===== config.mk =====
export PLATFORM = ihp-sg13g2
export DESIGN_NAME = programmable_tick_generator
export DESIGN_NICKNAME = d
export VERILOG_FILES = /design/src/rtl/programmable_tick_generator.sv
export SDC_FILE = /design/constraint.sdc
export NUM_CORES = 1
export LEC_CHECK = 0
export BUFFER_PORTS_ARGS = -buffer_cell sg13g2_buf_2
export CORE_MARGIN = 35
export CORE_UTILIZATION = 30
export CTS_CLUSTER_SIZE = 7
export DETAILED_ROUTE_END_ITERATION = 8
export PLACE_DENSITY = 0.54
export SETUP_SLACK_MARGIN = 0.2
export SYNTH_ARGS = -nofsm -noshare
export SYNTH_HDL_FRONTEND = slang
export SYNTH_SLANG_ARGS = --single-unit

===== constraint.sdc =====
create_clock -name clk -period 2.6 [get_ports clk]
set_clock_uncertainty 0.15 [all_clocks]
set_input_delay 0.39 -clock clk [delete_from_list [all_inputs] [get_ports clk]]
set_output_delay 0.39 -clock clk [all_outputs]
set_load 0.05 [all_outputs]

===== src/rtl/programmable_tick_generator.sv =====
// Multi-channel programmable clock divider.
// Each channel emits a periodic pulse, a square wave or a one-shot pulse at a runtime-loaded divisor.
module programmable_tick_generator #(
  parameter int NUM_CHANNELS = 4,
  parameter int COUNT_WIDTH = 32,
  parameter logic [COUNT_WIDTH-1:0] DEFAULT_DIVISOR = COUNT_WIDTH'(50000),
  localparam int CH_W = (NUM_CHANNELS > 1) ? $clog2(NUM_CHANNELS) : 1
) (
  input  logic                    clk,
  input  logic                    reset,
  input  logic [NUM_CHANNELS-1:0] enable,
  input  logic                    cfg_we,
  input  logic [CH_W-1:0]         cfg_channel,
  input  logic [COUNT_WIDTH-1:0]  cfg_divisor,
  input  logic [1:0]              cfg_mode,
  output logic [NUM_CHANNELS-1:0] tick_pulse,
  output logic [NUM_CHANNELS-1:0] tick_level,
  output logic [NUM_CHANNELS-1:0] busy
);

  typedef enum logic [1:0] {
    MODE_PULSE    = 2'b00,
    MODE_TOGGLE   = 2'b01,
    MODE_ONESHOT  = 2'b10,
    MODE_PULSE_ALT = 2'b11
  } mode_t;

  logic [COUNT_WIDTH-1:0]  count      [NUM_CHANNELS];
  logic [COUNT_WIDTH-1:0]  divisor    [NUM_CHANNELS];
  logic [COUNT_WIDTH-1:0]  last_count [NUM_CHANNELS];
  mode_t                   mode       [NUM_CHANNELS];
  logic [NUM_CHANNELS-1:0] armed;
  logic [NUM_CHANNELS-1:0] pulse_q;
  logic [NUM_CHANNELS-1:0] level_q;
  logic [NUM_CHANNELS-1:0] write_hit;

  // A zero divisor behaves as one, so the terminal count is never below zero.
  always_comb begin
    for (int i = 0; i < NUM_CHANNELS; i++) begin
      last_count[i] = (divisor[i] == '0) ? '0 : divisor[i] - COUNT_WIDTH'(1);
      write_hit[i]  = cfg_we && (cfg_channel == CH_W'(i));
    end
  end

  always_ff @(posedge clk) begin
    if (reset) begin
      for (int i = 0; i < NUM_CHANNELS; i++) begin
        count[i]   <= '0;
        divisor[i] <= DEFAULT_DIVISOR;
        mode[i]    <= MODE_PULSE;
      end
      armed   <= '1;
      pulse_q <= '0;
      level_q <= '0;
    end else begin
      for (int i = 0; i < NUM_CHANNELS; i++) begin
        pulse_q[i] <= 1'b0;
        // A write restarts the channel and swallows any event due on this edge.
        if (write_hit[i]) begin
          divisor[i] <= cfg_divisor;
          mode[i]    <= mode_t'(cfg_mode);
          count[i]   <= '0;
          level_q[i] <= 1'b0;
          armed[i]   <= 1'b1;
        end else if (!enable[i]) begin
          armed[i] <= 1'b1;
        end else if (armed[i]) begin
          if (count[i] == last_count[i]) begin
            count[i]   <= '0;
            pulse_q[i] <= 1'b1;
            if (mode[i] == MODE_TOGGLE) begin
              level_q[i] <= ~level_q[i];
            end
            if (mode[i] == MODE_ONESHOT) begin
              armed[i] <= 1'b0;
            end
          end else begin
            count[i] <= count[i] + COUNT_WIDTH'(1);
          end
        end
      end
    end
  end

  assign tick_pulse = pulse_q;
  assign tick_level = level_q;
  assign busy       = enable & armed;

endmodule


==> results of run 1 <==
critical path, stage by stage (launching register included):
cell,delay [ns]
dfrbpq_2,0.19
or4_1,0.26
nor3_2,0.16
buf_2,0.12
and4_1,0.18
mux2_1,0.18
xor2_1,0.11
nor4_2,0.12
nand4_1,0.18
or3_2,0.27
o21ai_1,0.15
buf_8,0.14
buf_16,0.09
nor2_2,0.03
power groups by stage:
stage	clock (uW)	combinational [uW]	sequential (uW)
2_1_floorplan	0	550	5850
3_3_place_gp	0	711	5890
3_5_place_dp	0	719	5890
4_1_cts	4200	765	5850
5_1_grt	4360	904	5860
6_report	4140	819	5860
logic make-up after synthesis:
group	count (synthesis)	synth area share [%]
AO/OA/AOI/OAI	447	13.1
buffers and inverters	590	12.8
multiplexers	31	1.72
AND/OR/NAND/NOR	958	26.6
other	1	0.0207
XOR/XNOR	176	7.28
flip-flops	276	38.5
cell usage in the layout (no fill, tap or decap), types with 16 or more instances in the layout:
cell      Yosys  routed
a21o_1       36      36
a21oi_1     111      90
a21oi_2       0      21
a221oi_1     20      20
a22oi_1     171     171
and2_1       42      38
and3_1       28      25
and4_1       26      24
buf_1       246     317
buf_16        0      61
buf_2        79      96
buf_8        14      26
dfrbpq_1    276     260
dfrbpq_2      0      16
inv_1       218     218
mux2_1       29      29
nand2_1     130     126
nand2b_1     22      22
nand3_1      95      95
nand3b_1     38      38
nand4_1      61      61
nor2_1      175     136
nor2_2        4      43
nor2b_1      28      25
nor3_1      112      73
nor3_2        8      47
nor4_1       80      41
nor4_2       14      53
o21ai_1     109     109
or2_1        26      26
or3_1        35      34
or4_1        33      33
tiehi         1     276
xnor2_1     112     112
xor2_1       64      64
flip-flops by register name, summed over array words and instances (netlist names):
register    count
count         128
mode            8
tick_pulse      4
divisor       128
tick_level      4
armed           4
layer usage:
layer   vias up  GRT usage [%]  part of all wire (%)
Metal5        -              0                 0.028
Metal4        6          0.155                   4.1
Metal3      556           10.1                    44
Metal2     8315           15.2                    52
Metal1     9214              -                     -
stage by stage:
step                      util [%]  setup WS (ns)  cells  TNS, ns  cell area (sq um)
after CTS                     34.6          0.164   2824        0              39800
after detailed placement      31.8         -0.167   2725    -1.33              36600
after global routing          36.2       -0.00674   2896  -0.0255              41600
after global placement        31.8         -0.161   2725   -0.844              36600
after floorplan                  -          0.204   2754        0              37100
final                         36.2          0.131   2896        0              41600
worst paths after layout:
check                                    from                    endpoint  cells past startpoint
hold reg to reg    tick_level[1]$_SDFFE_PP0P_  tick_level[1]$_SDFFE_PP0P_                      2
setup / recovery  divisor[2][0]$_SDFFCE_PN0P_  count[2][25]$_SDFFCE_PN0P_                     13
setup reg to reg  divisor[2][0]$_SDFFCE_PN0P_  count[2][25]$_SDFFCE_PN0P_                     13
hold / removal                      enable[1]         armed[1]$_SDFF_PP1_                      2
final cells by class:
cell class	instances	area share, %
tie cells	276	4.82
multi-input cells	1612	43.5
flip-flops and latches	276	32.6
inverters	218	2.85
clock buffers	49	5.35
clock inverters	1	0.0262
repair buffers	464	10.9
timing repair:
item	CTS	global route
resized for setup	98	177
pin swaps	71	124
setup buffers	49	72
endpoints found under the setup margin	138	138
==> results.yml, run 1 <==
run_status:
  status: "finished clean"
clocking:
  h-tree-depth: 3
  cts_sinks: 276
  clockRootBuffer: "buf_16"
  cts_hold_buf: 0
  clock_latency_ns: 0.28
  cts_buffers: 49
  clk_pin_slew_ns: 0.02
  cts_tree: "done"
  clockBufferDepth: 3
drt:
  metal2_length_mm: 43.7
  routed_via_density: 6.25
  wl_per_cell_um: 29.3
  num_vias: 18100
  metal3WireLength_mm: 37.6
  totalWireLength_mm: 84.8
  firstDrtPassIters: 4
  wl_metal4_mm: 3.52
  ant_nets: 0
  drc: 0
  drt_iter0_drc: 1092
floorplan:
  tap-cell-count: 0
  coreArea_sq_um: 115000
  start_util_pct: 30.5
  fp.dieW_um: 412
  num_io_pins: 55
  dieHeight_um: 412
  die_area_sq_um: 170000
  row_count: 89
setup_path:
  end_kind: "flip-flop"
  worst-r2r-setup-slack_ns: 0.13
  required_ns: 2.60
  crit_fanout: 8
  cp.arrival_ns: 2.47
  worstSetupPathType: "reg2reg"
  start_kind: "flip-flop"
timing:
  drv_fanout: 0
  fin_crit_ns: 2.47
  max-slew-margin-rel_pct: 73.9
  finalSetupViolCount: 0
  final_max_slew_viol_count: 0
  worstMarginPinSlew_ns: 0.655
  timing.final.crit_share_pct: 95.0
  holdWs_ns: 0.128
  hold_viol_final: 0
  rsz0062_at_grt: "yes"
  fmax_mhz: 405
logic_synthesis:
  synth_area_sq_um: 35100
  syn_area_per_cell_sq_um: 14.2
  yosysTopAreaCell: "dfrbpq_1"
  yosys.area.top_type_share_pct: 38.5
  yosys-top-cells-count: "dfrbpq_1, buf_1, inv_1"
  ys_seq_elements: 276
  ys_top_cells_by_area: "dfrbpq_1, a22oi_1, buf_1"
  synthDistinctLibCells: 35
  syn_inst: 2479
  ys_warn_count: 1
  yosys_most_used_dff: "dfrbpq_1"
  ys_seq_area_share_pct: 38.5
  synthMostInstantiatedCell: "dfrbpq_1"
power_and_ir_drop:
  p_total_uw: 10800
  p_seq_share_pct: 54.1
  ir_drop_mv: 5.26
  p_int_uw: 8840
  p_leak_uw: 4.77
  p_sw_uw: 1980
  p_sw_share_pct: 18.3
  clkPwrFrac_pct: 38.3
  combinationalPowerShare_pct: 7.6
  cellPowerDensity_nw_per_um2: 260
cells_and_area:
  diodes: 0
  n_fill_cell: 7437
  area_delta_synth_final_pct: 18.4
  multiInputGateArea_sq_um: 18100
  final_nets: 2940
  regArea_sq_um: 13500
  final_layout_size_suffix_gt1_share_pct: 13.6
grt:
  grt_first_pass_wirelength_mm: 126
  grt_usage_pct: 6.24
  gr-total-overflow: 0
  grt_max_degree: 9
  grt_pass1_vias: 17500
  antenna_found_initial: 0
placement:
  io_buffer_count: 54
  hpwl_mm: 66.2
  gp_congestion: 0.497
worst_hold_path:
  hp-class: "in2reg"
job:
  maxCapViolCount: 0
Power figures use the tool's default switching activity.
==> run 2, diff against run 1 <==
- clock period: 2.6 -> 2 ns (I/O delays scaled with it)
==> run 2 against run 1 <==
Against the previous run:
- core utilization up 2.5 points
- final cell count up 12%
- wire length up 2.3%
- maximum frequency down 0.47%
- die area unchanged
- clock power up 31%
- hold slack worse by 0.043 ns
- clock-buffer cell count unchanged
- critical path depth up 5
- the flow now finishes with violations (negative setup slack)
- sequential power up 29%
- largest power group unchanged
- register-to-register slack worse by 0.61 ns
==> results.yml, run 2 (same netlist as run 1, synthesis figures left out) <==
run_status:
  status: "finished with violations"
  violations: "negative setup slack"
grt:
  grt_pass1_vias: 18800
  grt_first_pass_wirelength_mm: 131
  grt_usage_pct: 6.46
  gr-total-overflow: 0
  grt_max_degree: 9
  antenna_found_initial: 0
cells_and_area:
  finalCoreUtilization_pct: 38.7
  top_regs: "count x128, divisor x128, mode x8"
  multiInputGateArea_sq_um: 18100
  regArea_sq_um: 13500
  area_delta_synth_final_pct: 26.6
  final_nets: 3287
  fin_area_sq_um: 44400
  final_cell_mix: "buf_1, tiehi, dfrbpq_1, inv_1, a22oi_1"
  final_common_cell: "buf_1"
  diodes: 0
  final_layout_size_suffix_gt1_share_pct: 13.8
  n_fill_cell: 7326
clocking:
  cts_tree: "done"
  clockRootBuffer: "buf_16"
  cts_sinks: 276
  clk_pin_slew_ns: 0.02
  clockBufferDepth: 3
  clock_latency_ns: 0.28
  h-tree-depth: 3
  cts_buffers: 49
timing:
  max-slew-margin-rel_pct: 80.5
  setup_ws_ns: -0.481
  drv_fanout: 0
  fin_crit_ns: 2.48
  finalSetupTns_ns: -53.99
  finalSetupViolCount: 140
  timing.final.crit_share_pct: 124
  final_max_slew_viol_count: 0
  fmax_mhz: 403
  worstMarginPinSlew_ns: 0.489
  rsz0062_at_grt: "yes"
  hold_viol_final: 0
floorplan:
  tap-cell-count: 0
  num_io_pins: 55
  dieHeight_um: 412
  row_count: 89
  coreArea_sq_um: 115000
  die_area_sq_um: 170000
  start_util_pct: 30.5
  fp.dieW_um: 412
drt:
  drc: 0
  drt_iter0_drc: 992
  ant_nets: 0
  routed_via_density: 5.80
  num_vias: 18800
  wl_per_cell_um: 26.8
  totalWireLength_mm: 86.8
  firstDrtPassIters: 5
placement:
  dpl_cell_area_sq_um: 40400
  gp_congestion: 0.508
  io_buffer_count: 54
  hpwl_mm: 69.4
setup_path:
  end_kind: "flip-flop"
  start_kind: "flip-flop"
  crit_fanout: 8
  worstSetupPathType: "reg2reg"
  required_ns: 2.00
  cp.arrival_ns: 2.48
power_and_ir_drop:
  p_total_uw: 14200
  cellPowerDensity_nw_per_um2: 320
  p_leak_uw: 4.63
  ir_drop_mv: 10.9
worst_hold_path:
  hp-class: "in2reg"
job:
  maxCapViolCount: 0
-- run 2: changes by cell type in the layout (fill, tap and decap cells not counted), moves of 5 or more --
cell	previous run	this run
a21oi_1	90	85
buf_8	26	32
a21oi_2	21	26
dfrbpq_1	260	271
dfrbpq_2	16	5
buf_2	96	138
nor2_2	43	55
nor2_1	136	124
buf_1	317	608
-- run 2: worst paths after layout --
kind / start / end / slack [ns] / cells after the start
hold reg to reg: armed[2]$_SDFF_PP1_ / armed[2]$_SDFF_PP1_ / 0.16 / 2
setup reg to reg: divisor[2][6]$_SDFFCE_PN1P_ / count[2][9]$_SDFFCE_PN0P_ / -0.48 / 18
hold / removal: enable[0] / armed[0]$_SDFF_PP1_ / 0.08 / 3
setup / recovery: divisor[2][6]$_SDFFCE_PN1P_ / count[2][9]$_SDFFCE_PN0P_ / -0.48 / 18
-- run 2: repair_timing --
action / in CTS / in global routing
hold buffers: 1 / 0
pin swaps: 72 / 48
setup endpoints to repair: 140 / 140
hold endpoints to repair: 1 / 0
resized for setup: 100 / 59
setup buffers: 32 / 34
-- run 2: area by class of cell --
cell class / count / area share (%)
multi-input cells: 1612 / 40.7
flip-flops and latches: 276 / 30.4
repair buffers: 811 / 16.6
clock buffers: 49 / 5.00
tie cells: 276 / 4.51
inverters: 218 / 2.67
clock inverters: 1 / 0.0245
-- run 2: per-layer routing --
metal | global-route usage [%] | up-vias | share of wire, % | routed length (um)
Metal5 | 0 | - | 0.054 | 47
Metal4 | 0.0461 | 2 | 2.9 | 2500
Metal1 | - | 9912 | - | -
Metal3 | 11.0 | 439 | 46 | 40100
Metal2 | 15.1 | 8466 | 51 | 44100
-- run 2: stage by stage --
| stage | setup slack, ns | hold WS, ns | instances |
|---|---|---|---|
| after detailed placement | -0.511 | 0.155 | 3126 |
| after floorplan | -0.333 | 0.136 | 2754 |
| after CTS | -0.416 | 0.0179 | 3209 |
| after global routing | -0.638 | 0.0322 | 3243 |
| after global placement | -0.504 | 0.146 | 3124 |
| final | -0.481 | 0.0848 | 3243 |
-- run 2: worst max-delay path, stage by stage (launching register included) --
cell	delay [ns]
dfrbpq_2	0.19
buf_8	0.08
buf_1	0.07
buf_1	0.08
buf_1	0.08
buf_1	0.08
buf_1	0.07
buf_1	0.09
or3_1	0.13
o21ai_1	0.11
nand4_1	0.17
and3_1	0.13
nor4_1	0.17
nand4_1	0.15
or3_1	0.19
o21ai_1	0.15
buf_8	0.15
buf_1	0.09
a21oi_2	0.03
-- run 2: power breakdown --
group | internal, uW | switching (uW)
Sequential | 7540 | 38.3
Combinational | 480 | 748
Clock | 3570 | 1850
Total | 11600 | 2640
